===== config.mk =====
export PLATFORM = asap7
export DESIGN_NAME = button_events
export DESIGN_NICKNAME = d
export VERILOG_FILES = /design/src/rtl/button_events_pkg.sv /design/src/rtl/button_events_hold_timer.sv /design/src/rtl/button_events.sv
export SDC_FILE = /design/constraint.sdc
export NUM_CORES = 1
export LEC_CHECK = 0
export BUFFER_PORTS_ARGS = -buffer_cell BUFx2_ASAP7_75t_R
export CORE_MARGIN = 1.2
export CORE_UTILIZATION = 59
export CORNER = BC
export CTS_CLUSTER_DIAMETER = 15
export CTS_CLUSTER_SIZE = 10
export DETAILED_ROUTE_END_ITERATION = 10
export HOLD_SLACK_MARGIN = 3.0
export MAX_ROUTING_LAYER = M5
export PLACE_DENSITY = 0.91
export SLEW_MARGIN = 20
export SYNTH_ARGS = -nofsm -noshare
export SYNTH_HDL_FRONTEND = slang
export SYNTH_SLANG_ARGS = --single-unit

===== constraint.sdc =====
# times in ps, capacitances in fF
create_clock -name clk -period 237 [get_ports clk]
set_input_delay 23.7 -clock clk [delete_from_list [all_inputs] [get_ports clk]]
set_output_delay 23.7 -clock clk [all_outputs]
set_load 2 [all_outputs]

===== src/rtl/button_events_pkg.sv =====
// Shared button definitions: FSM state encodings and a timer width helper
// used by the button blocks.
package button_events_pkg;

    typedef enum logic [1:0] {
        LOCKOUT   = 2'd0,
        IDLE      = 2'd1,
        PRESSED   = 2'd2,
        LONG_HELD = 2'd3
    } btn_state_e;

    // A one-cycle threshold would still need a one-bit counter.
    function automatic int timer_width(input int cycles);
        return (cycles > 1) ? $clog2(cycles) : 1;
    endfunction

endpackage


===== src/rtl/button_events_hold_timer.sv =====
// Hold timer: counts enabled cycles after a clear, saturating at LONG_CYCLES-1
// and flagging done while it sits at that value.
module hold_timer
    import button_events_pkg::*;
#(
    parameter int LONG_CYCLES = 12000000
) (
    input  logic clk,
    input  logic rst,
    input  logic clr,
    input  logic en,
    output logic done
);

    localparam int TW = timer_width(LONG_CYCLES);
    localparam logic [TW-1:0] LAST = TW'(LONG_CYCLES - 1);

    logic [TW-1:0] cnt_q;
    logic [TW-1:0] cnt_d;

    always_comb begin
        cnt_d = cnt_q;
        if (clr) begin
            cnt_d = '0;
        end else if (en && (cnt_q != LAST)) begin
            cnt_d = cnt_q + TW'(1);
        end
    end

    always_ff @(posedge clk) begin
        if (rst) begin
            cnt_q <= '0;
        end else begin
            cnt_q <= cnt_d;
        end
    end

    assign done = (cnt_q == LAST);

endmodule


===== src/rtl/button_events.sv =====
// Button event generator: turns a debounced level into press/release/click/
// long-press pulses plus a press counter, with all outputs registered.
module button_events
    import button_events_pkg::*;
#(
    parameter int LONG_CYCLES = 12000000,
    parameter int CNT_W       = 8
) (
    input  logic             clk,
    input  logic             rst,
    input  logic             sw_in,
    output logic             pressed,
    output logic             press,
    output logic             release_pulse,
    output logic             click,
    output logic             long_press,
    output logic [CNT_W-1:0] count
);

    btn_state_e       state_q, state_d;
    logic             pressed_q, pressed_d;
    logic             press_q, press_d;
    logic             release_q, release_d;
    logic             click_q, click_d;
    logic             long_q, long_d;
    logic [CNT_W-1:0] count_q, count_d;
    logic             tmr_clr, tmr_en, tmr_done;

    hold_timer #(
        .LONG_CYCLES(LONG_CYCLES)
    ) u_hold_timer (
        .clk (clk),
        .rst (rst),
        .clr (tmr_clr),
        .en  (tmr_en),
        .done(tmr_done)
    );

    always_comb begin
        state_d   = state_q;
        press_d   = 1'b0;
        release_d = 1'b0;
        click_d   = 1'b0;
        long_d    = 1'b0;
        count_d   = count_q;
        tmr_clr   = 1'b0;
        tmr_en    = 1'b0;

        case (state_q)
            // A button already down at reset must be seen released first.
            LOCKOUT: begin
                if (!sw_in) state_d = IDLE;
            end
            IDLE: begin
                if (sw_in) begin
                    state_d = PRESSED;
                    tmr_clr = 1'b1;
                    press_d = 1'b1;
                    count_d = count_q + CNT_W'(1);
                end
            end
            PRESSED: begin
                if (sw_in) begin
                    tmr_en = 1'b1;
                    if (tmr_done) begin
                        state_d = LONG_HELD;
                        long_d  = 1'b1;
                    end
                end else begin
                    state_d   = IDLE;
                    release_d = 1'b1;
                    click_d   = 1'b1;
                end
            end
            LONG_HELD: begin
                if (sw_in) begin
                    tmr_en = 1'b1;
                end else begin
                    state_d   = IDLE;
                    release_d = 1'b1;
                end
            end
            default: state_d = LOCKOUT;
        endcase

        pressed_d = (state_d == PRESSED) || (state_d == LONG_HELD);
    end

    always_ff @(posedge clk) begin
        if (rst) begin
            state_q   <= LOCKOUT;
            pressed_q <= 1'b0;
            press_q   <= 1'b0;
            release_q <= 1'b0;
            click_q   <= 1'b0;
            long_q    <= 1'b0;
            count_q   <= '0;
        end else begin
            state_q   <= state_d;
            pressed_q <= pressed_d;
            press_q   <= press_d;
            release_q <= release_d;
            click_q   <= click_d;
            long_q    <= long_d;
            count_q   <= count_d;
        end
    end

    assign pressed       = pressed_q;
    assign press         = press_q;
    assign release_pulse = release_q;
    assign click         = click_q;
    assign long_press    = long_q;
    assign count         = count_q;

endmodule


==> results.yml, run 1 <==
die:
  std_cell_rows: 24
  io_pins: 16
  die_width_microns: 9.24
  die-area_sq_um: 85.3
  die_h_microns: 9.24
  start_util: 0.631
  core_area_sq_um: 43.7
synth:
  yosysWarnings: 1
  synthAdderAreaFrac: 0
  syn_area_per_cell_sq_um: 0.131
  async_reset_ff_frac: 0
  synthCells: 210
  ys_ff_latch: 38
  synth_comb_area_leader: "simple AND/OR/NAND/NOR gates"
  synthXorXnorAreaFrac: 0.0407
  synth_seq_area_share: 0.402
  synth.distinct_cells: 27
  synth_compound_area_frac: 0.141
  yosys_most_used_dff: "DFFHQNx1"
  synth_fp_nets: 213
  synth_simple_gate_area_share: 0.354
  syn-cell-area_sq_um: 27.6
clock_network:
  clockBufferDepth: 2
  clk_latency_ps: 39
  cts_tree: "built"
  cts_inserted_buffers: 5
  cts_root_buffer: "BUFx2"
  path_clk_slew_ps: 27
  cts.sinks: 38
  cts_max_level: 2
route:
  vias: 1926
  wl_m3_microns: 216
  ant_nets: 0
  drcViolationCount: 0
  initialDrtViolationCount: 25
  wl_microns: 448
  wl_per_cell_microns: 1.57
  avgViaCountPerCell: 6.76
  m2_length_microns: 180
  dr.pass1.iters: 3
  m4_length_microns: 32
timing:
  min_period_ps: 225
  skew_ps: 3.82
  slew_headroom: 0.794
  hold_violations: 0
  worst_slew_pin_slew_ps: 65.8
  max_freq_mhz: 4440
  drv_slew: 0
  period_share: 0.950
  setup_ws_ps: 11.7
  rsz0062_at_grt: "no"
  tns_ps: 0
  setup_viol_count_final: 0
worst_setup_path:
  cpMaxStageDelayCell: "OR5x1"
  cp-start-kind: "flip-flop"
  worst_path_largest_cell_delay_ps: 51
  endpoint_kind: "flip-flop"
  cp.arrival_ps: 256
  crit_required_ps: 268
  crit_chain: "OR5x2 -> OR5x1 -> OR3x2 -> XOR2x2 -> AND2x2"
  cp_max_fo: 7
  r2r-end: "u_hold_timer.cnt_q[14]"
  path_class: "flip-flop to flip-flop"
  ff2ff_path_depth: 5
  cp-startpoint: "u_hold_timer.cnt_q[0]"
  r2r-start: "u_hold_timer.cnt_q[0]"
  ff2ff_setup_slack_ps: 12
hold_path:
  min_path_type: "primary input to flip-flop"
  hold_start: "rst"
  holdPathEnd: "press"
  worstHoldPathCells: 4
finish:
  fin_nets: 240
  syn_to_final_growth_pct: 13.0
  drive_gt1_frac: 0.363
  fill_cells: 212
  antenna_cells: 0
  layout_common_cells: "DFFHQNx1 (38), INVx1 (26), BUFx2 (23), OR3x1 (18), AND3x1 (16)"
  final_common_cell: "DFFHQNx1"
pwr:
  leakage_uw: 0.0205
  ir_drop_uv: 2470
  powerDensity_mw_per_mm2: 12100
global_route:
  grt_max_degree: 27
  grt_pass1_vias: 1738
  overflow: 0
  grt_usage: 0.0875
  grt_pass1_wl_microns: 753
placement:
  numPortBuffers: 15
  hpwl_microns: 329
  dp_slack_ps: 11.7
  globalplace.congestion: 0.538
run:
  maxCapViolations: 0
status:
  status: "finished clean"
per-stage QoR:
step / hold WS (ps) / cell area [sq um] / utilization / power (uW) / instances
6_report: 13.3 / 31.2 / 0.713 / 378 / 285
5_1_grt: 12.7 / 31.2 / 0.713 / 387 / 285
3_3_place_gp: 33.6 / 30.4 / 0.695 / 267 / 275
3_5_place_dp: 33.8 / 30.4 / 0.695 / 267 / 275
2_1_floorplan: 20.1 / 27.6 / - / 264 / 210
4_1_cts: 12.0 / 31.2 / 0.713 / 379 / 285
synth_stat cells (4+ instances only):
library cell / instances / area share
DFFHQNx1: 38 / 0.40
INVx1: 26 / 0.041
OR3x1: 18 / 0.057
AND3x1: 16 / 0.051
OAI21x1: 13 / 0.055
NAND2x1: 12 / 0.038
OA211x2: 11 / 0.047
AND2x2: 10 / 0.032
OR5x1: 10 / 0.042
OR4x1: 7 / 0.026
BUFx2: 6 / 0.016
OR2x2: 6 / 0.019
NOR2x1: 5 / 0.016
OR2x4: 4 / 0.017
XNOR2x2: 4 / 0.023
worst max-delay path, delay by kind of cell, from the launching register on:
family                    cells  cell delay [ps]
and+or+nand+nor               4              139
DFF                           1               51
xor gates and xnor gates      1               26
logic make-up after synthesis:
logic type	after synthesis
and+or+nand+nor	100
AOI/OAI and AO/OA	31
DFF	38
buffers and inverters	34
xor gates and xnor gates	7
per-layer routing:
layer | track usage | vias up | share of wire
M7 | - | - | 0
M6 | - | 0 | 0
M5 | 0.0299 | 0 | 0.040
M4 | 0.0198 | 23 | 0.071
M3 | 0.128 | 97 | 0.48
M2 | 0.151 | 1016 | 0.40
M1 | - | 790 | -
report_power, final:
group          internal (uW)  leakage (uW)  switching, uW
clock network           41.0      0.000353           78.6
logic                   5.85        0.0139           9.64
registers                241       0.00627           1.51
total                    288        0.0205           89.7
area by class of cell:
cell class	count	area, sq um	share of cell area
Clock inverter	1	0.0729	0.00234
Sequential cell	38	11.1	0.355
Multi-Input combinational cell	138	14.8	0.473
Inverter	26	1.14	0.0365
Clock buffer	6	0.481	0.0154
Timing Repair Buffer	28	2.25	0.0720
Tap cell	48	1.40	0.0449
how the worst max path moves through the flow:
stage,end,slack [ps],depth (start not counted)
detailed placement,u_hold_timer.cnt_q[14],12,5
global route,u_hold_timer.cnt_q[14],7,5
global placement,u_hold_timer.cnt_q[21],14,5
floorplan,u_hold_timer.cnt_q[21],10,6
CTS,u_hold_timer.cnt_q[14],13,5
finish,u_hold_timer.cnt_q[14],12,5
timing repair:
action / in CTS / in global routing
hold buffers: 3 / 0
endpoints found under the hold margin: 2 / 0
setup buffers: 0 / 0
gates resized for setup: 0 / 0
registers in the layout, summed over array words and instances (netlist names):
register            count
count                   8
u_hold_timer.cnt_q     24
state_q                 2
long_press              1
click                   1
press                   1
release_pulse           1
No activity file was read; power rests on OpenSTA's default activity.
==> inputs of run 2 (changes only) <==
- CTS_CLUSTER_DIAMETER: 15 -> 10
- MAX_ROUTING_LAYER: M5 -> default
==> results.yml, run 2 (synthesis results as in run 1) <==
timing:
  skew_ps: 3.94
  setup_viol_count_final: 0
  slew_headroom: 0.798
  max_freq_mhz: 4380
  rsz0062_at_grt: "no"
  hold_violations: 0
  tns_ps: 0
  period_share: 0.964
  drv_slew: 0
  worst_slew_pin_slew_ps: 64.6
  min_period_ps: 228
finish:
  antenna_cells: 0
  largest_register: "u_hold_timer.cnt_q"
  drive_gt1_frac: 0.366
  fill_cells: 206
  final_common_cell: "DFFHQNx1"
  largest_register_ffs: 24
  syn_to_final_growth_pct: 15.2
  layout_common_cells: "DFFHQNx1 (38), INVx1 (26), BUFx2 (23), OR3x1 (18), AND3x1 (16)"
  fin_nets: 240
  postLayoutCellArea_sq_um: 31.8
clock_network:
  path_clk_slew_ps: 28
  clockBufferDepth: 2
  cts_root_buffer: "BUFx2"
  cts_max_level: 2
  cts.sinks: 38
  postCtsSetupBuffers: 0
  hold_buffers: 3
  cts_resized: 0
  cts_inserted_buffers: 5
  cts_tree: "built"
  clk_latency_ps: 40
hold_path:
  min_path_type: "primary input to flip-flop"
  hold_start: "rst"
worst_setup_path:
  worst_path_largest_cell_delay_ps: 52
  ff2ff_path_depth: 5
  cpMaxStageDelayCell: "DFFHQNx1"
  critPathTopFamily: "simple AND/OR/NAND/NOR gates"
  r2r-start: "u_hold_timer.cnt_q[0]"
  cp-start-kind: "flip-flop"
  path_depth: 5
  endpoint_kind: "flip-flop"
  crit_chain: "OR5x2 -> OR5x1 -> OR3x2 -> XOR2x2 -> AND2x2"
  cp.arrival_ps: 260
  path_buf_inv: 0
  cp_max_fo: 7
  path_class: "flip-flop to flip-flop"
  ff2ff_setup_slack_ps: 9
  r2r-end: "u_hold_timer.cnt_q[14]"
  crit_required_ps: 269
  cp-endpoint: "u_hold_timer.cnt_q[14]"
  cp-startpoint: "u_hold_timer.cnt_q[0]"
global_route:
  grt_pass1_vias: 1740
  grt_max_degree: 27
  overflow: 0
  grt_usage: 0.0677
  grt_pass1_wl_microns: 763
die:
  die_width_microns: 9.24
  std_cell_rows: 24
  start_util: 0.631
  die-area_sq_um: 85.3
  core_area_sq_um: 43.7
  die_h_microns: 9.24
  io_pins: 16
pwr:
  powerDensity_mw_per_mm2: 14700
  ir_drop_uv: 3570
  leakage_uw: 0.0212
route:
  initialDrtViolationCount: 30
  dr.pass1.iters: 3
  wl_microns: 443
  drcViolationCount: 0
  ant_nets: 0
  wl_per_cell_microns: 1.55
  avgViaCountPerCell: 6.87
  vias: 1965
status:
  status: "finished clean"
placement:
  globalplace.congestion: 0.488
  placed_area_sq_um: 30.4
  hpwl_microns: 330
  numPortBuffers: 15
run:
  maxCapViolations: 0
[run 2: changes by cell type in the layout (fill, tap and decap cells not counted), sizes merged]
| cell | delta |
|---|---|
| INV | -1 |
| BUF | +2 |
[run 2: layout make-up]
class                           instances  area, sq um  share of cell area
Tap cell                               48         1.40              0.0441
Sequential cell                        38         11.1               0.349
Timing Repair Buffer                   28         2.25              0.0707
Multi-Input combinational cell        138         14.8               0.464
Clock buffer                            8         1.15              0.0363
Inverter                               26         1.14              0.0358
[run 2: metrics by stage]
step                       util  hold WS (ps)  cells  setup slack (ps)  power (uW)
final                     0.726          12.4    286              8.56         466
after global routing      0.726          10.7    286              4.18         476
after CTS                 0.726          12.5    286              11.8         466
after detailed placement  0.695          34.4    275              11.1         267
after global placement    0.695          33.6    275              13.6         267
after floorplan               -          20.1    210              10.4         264
[run 2: layer usage]
layer	routed length, microns	track usage	share of wire	vias to the layer above
M1	-	-	-	791
M2	170	0.156	0.38	1026
M3	215	0.126	0.49	131
M4	45	0.0274	0.10	17
M5	11	0.0196	0.025	0
M6	0	0	0	0
M7	0	0	0	-
[run 2: report_power, final]
group / internal, uW / switching [uW] / leakage, uW
sequential: 242 / 1.52 / 0.00627
clock: 123 / 84.5 / 0.000989
combinational: 5.84 / 9.46 / 0.0139
total: 370 / 95.5 / 0.0212
[run 2: how the worst min path moves through the flow]
stage / cells past startpoint / slack, ps / to
after floorplan: 1 / 20 / press
after global placement: 2 / 34 / press
after detailed placement: 2 / 34 / press
after CTS: 4 / 12 / press
after global routing: 4 / 11 / press
final: 4 / 12 / press
[run 2: tightest hold or removal path, cell delays in order]
cell,delay (ps)
BUFx2,10
BUFx2,12
BUFx2,13
NOR2x1,7
==> inputs of run 3 (changes only) <==
- SYNTH_HIERARCHICAL: default -> 1
- SYNTH_MINIMUM_KEEP_SIZE: default -> 0
==> results.yml, run 3 <==
timing:
  skew_ps: 3.51
  max_freq_mhz: 4540
  min_period_ps: 220
  tns_ps: 0
  slew_headroom: 0.788
  setup_ws_ps: 16.5
  drv_slew: 0
  period_share: 0.930
  hold_violations: 0
  worst_slew_pin_slew_ps: 68.0
  setup_viol_count_final: 0
  rsz0062_at_grt: "no"
finish:
  fin_nets: 237
  final_util: 0.701
  antenna_cells: 0
  layout_common_cells: "DFFHQNx1 (38), INVx1 (37), BUFx2 (23), OR3x1 (15), AND3x1 (15)"
  syn_to_final_growth_pct: 11.3
  final_common_cell: "DFFHQNx1"
  largest_register: "u_hold_timer/cnt_q"
  drive_gt1_frac: 0.306
  largest_register_ffs: 24
die:
  die_width_microns: 9.23
  die_h_microns: 9.23
  std_cell_rows: 24
  start_util: 0.630
  io_pins: 16
  core_area_sq_um: 43.7
  die-area_sq_um: 85.3
synth:
  yosysTopAreaCellShare: 0.402
  synth_most_common_cell: "DFFHQNx1"
  ys_top_cells_by_count: "DFFHQNx1 (38), INVx1 (37), AND3x1 (15), OR3x1 (15), NOR2x1 (9)"
  synth_top_cell_by_area: "DFFHQNx1"
  ys_top_cells_by_area: "DFFHQNx1 (40%), INVx1 (5.9%), AND3x1 (4.8%)"
  syn-cell-area_sq_um: 27.6
  synth_fp_nets: 213
  synth_compound_area_frac: 0.149
  synth_simple_gate_area_share: 0.315
  yosys_most_used_dff: "DFFHQNx1"
  synthAdderAreaFrac: 0
  synthCells: 210
  ys_ff_latch: 38
  async_reset_ff_frac: 0
  synthXorXnorAreaFrac: 0.0481
  syn_area_per_cell_sq_um: 0.131
  synth_seq_area_share: 0.402
  synth.distinct_cells: 34
  synth_comb_area_leader: "simple AND/OR/NAND/NOR gates"
  yosysWarnings: 33
worst_setup_path:
  cp.arrival_ps: 248
  cpMaxStageDelayCell: "OR4x1"
  path_buf_inv: 0
  endpoint_kind: "flip-flop"
  cp-start-kind: "flip-flop"
  path_class: "flip-flop to flip-flop"
  cp_max_fo: 11
  crit_required_ps: 264
  worst_path_largest_cell_delay_ps: 52
  crit_chain: "OR4x2 -> OR3x1 -> OR4x1 -> OA21x2 -> AOI211x1"
  critPathTopFamily: "simple AND/OR/NAND/NOR gates"
global_route:
  grt_usage: 0.0616
  grt_pass1_wl_microns: 710
  grt_max_degree: 19
  grt_pass1_vias: 1659
  overflow: 0
pwr:
  p_sw_frac: 0.270
  power_frac_comb: 0.049
  leakage_uw: 0.0186
  pwr-share-clk: 0.328
  power.internal_uw: 286
  p_total_uw: 392
  power_frac_seq: 0.623
  switchingPower_uw: 106
  powerDensity_mw_per_mm2: 12800
  ir_drop_uv: 3350
clock_network:
  cts_root_buffer: "BUFx2"
  cts_resized: 0
  clk_latency_ps: 40
  cts_max_level: 2
  cts_tree: "built"
  path_clk_slew_ps: 30
  clockBufferDepth: 2
  cts_inserted_buffers: 5
  hold_buffers: 3
  postCtsSetupBuffers: 0
  cts.sinks: 38
route:
  dr.pass1.iters: 2
  initialDrtViolationCount: 11
  ant_nets: 0
  vias: 1853
  drcViolationCount: 0
  avgViaCountPerCell: 6.55
  wl_per_cell_microns: 1.45
  wl_microns: 411
placement:
  globalplace.congestion: 0.493
  numPortBuffers: 15
  hpwl_microns: 302
  dp_slack_ps: 18.0
run:
  maxCapViolations: 0
hold_path:
  min_path_type: "primary input to flip-flop"
status:
  status: "finished clean"
run 3: cell types whose count changed in the layout (fill, tap and decap cells not counted), sizes merged, moves of 6 or more:
cell,change
NAND2,-7
OA211,-6
INV,+14
OR3,-6
BUF,-7
OAI21,-7
run 3: cells by family (layout without fill, tap and decap cells):
group / count (synthesis) / in the layout
xor+xnor: 8 / 8
simple gates: 87 / 87
compound gates: 33 / 33
buf+inv: 44 / 69
flops: 38 / 38
run 3: worst paths after layout:
| kind | slack [ps] | startpoint | end | depth (start not counted) |
|---|---|---|---|---|
| setup / recovery | 17 | u_hold_timer/cnt_q[6] | u_hold_timer/cnt_q[21] | 5 |
| hold / removal | 10 | rst | count[3] | 3 |
| setup reg to reg | 17 | u_hold_timer/cnt_q[6] | u_hold_timer/cnt_q[21] | 5 |
| hold reg to reg | 37 | u_hold_timer/cnt_q[3] | u_hold_timer/cnt_q[3] | 1 |
run 3: power groups by stage:
stage	registers, uW	clock network [uW]	logic, uW
floorplan	253	0	16.2
global placement	254	0	18.0
detailed placement	254	0	18.1
CTS	244	129	19.2
global route	244	135	20.2
finish	244	129	19.1
run 3: per-layer routing:
| metal | vias up | track usage | wire (microns) |
|---|---|---|---|
| M5 | 0 | 0.0162 | 9 |
| M4 | 15 | 0.0203 | 31 |
| M7 | - | 0 | 0 |
| M3 | 86 | 0.117 | 201 |
| M1 | 760 | - | - |
| M2 | 992 | 0.145 | 170 |
| M6 | 0 | 0 | 0 |
run 3: layout make-up:
class	count	area, sq um
multi-input cells	128	14.1
fillers	208	13.1
flip-flops and latches	38	11.1
repair buffers	24	1.84
inverters	37	1.62
well taps	48	1.40
clock buffers	5	0.365
clock inverters	3	0.248
run 3: tightest hold or removal path, delay by kind of cell:
| family | cells | cell delay (ps) |
|---|---|---|
| and+or+nand+nor | 1 | 10 |
| buffers and inverters | 2 | 29 |
run 3: per-stage QoR:
step | hold slack, ps | instance area [sq um] | instances
3_3_place_gp | 36.5 | 29.8 | 272
2_1_floorplan | 32.4 | 27.6 | 210
5_1_grt | 8.77 | 30.7 | 283
6_report | 9.60 | 30.7 | 283
3_5_place_dp | 36.8 | 29.8 | 272
4_1_cts | 8.99 | 30.7 | 283
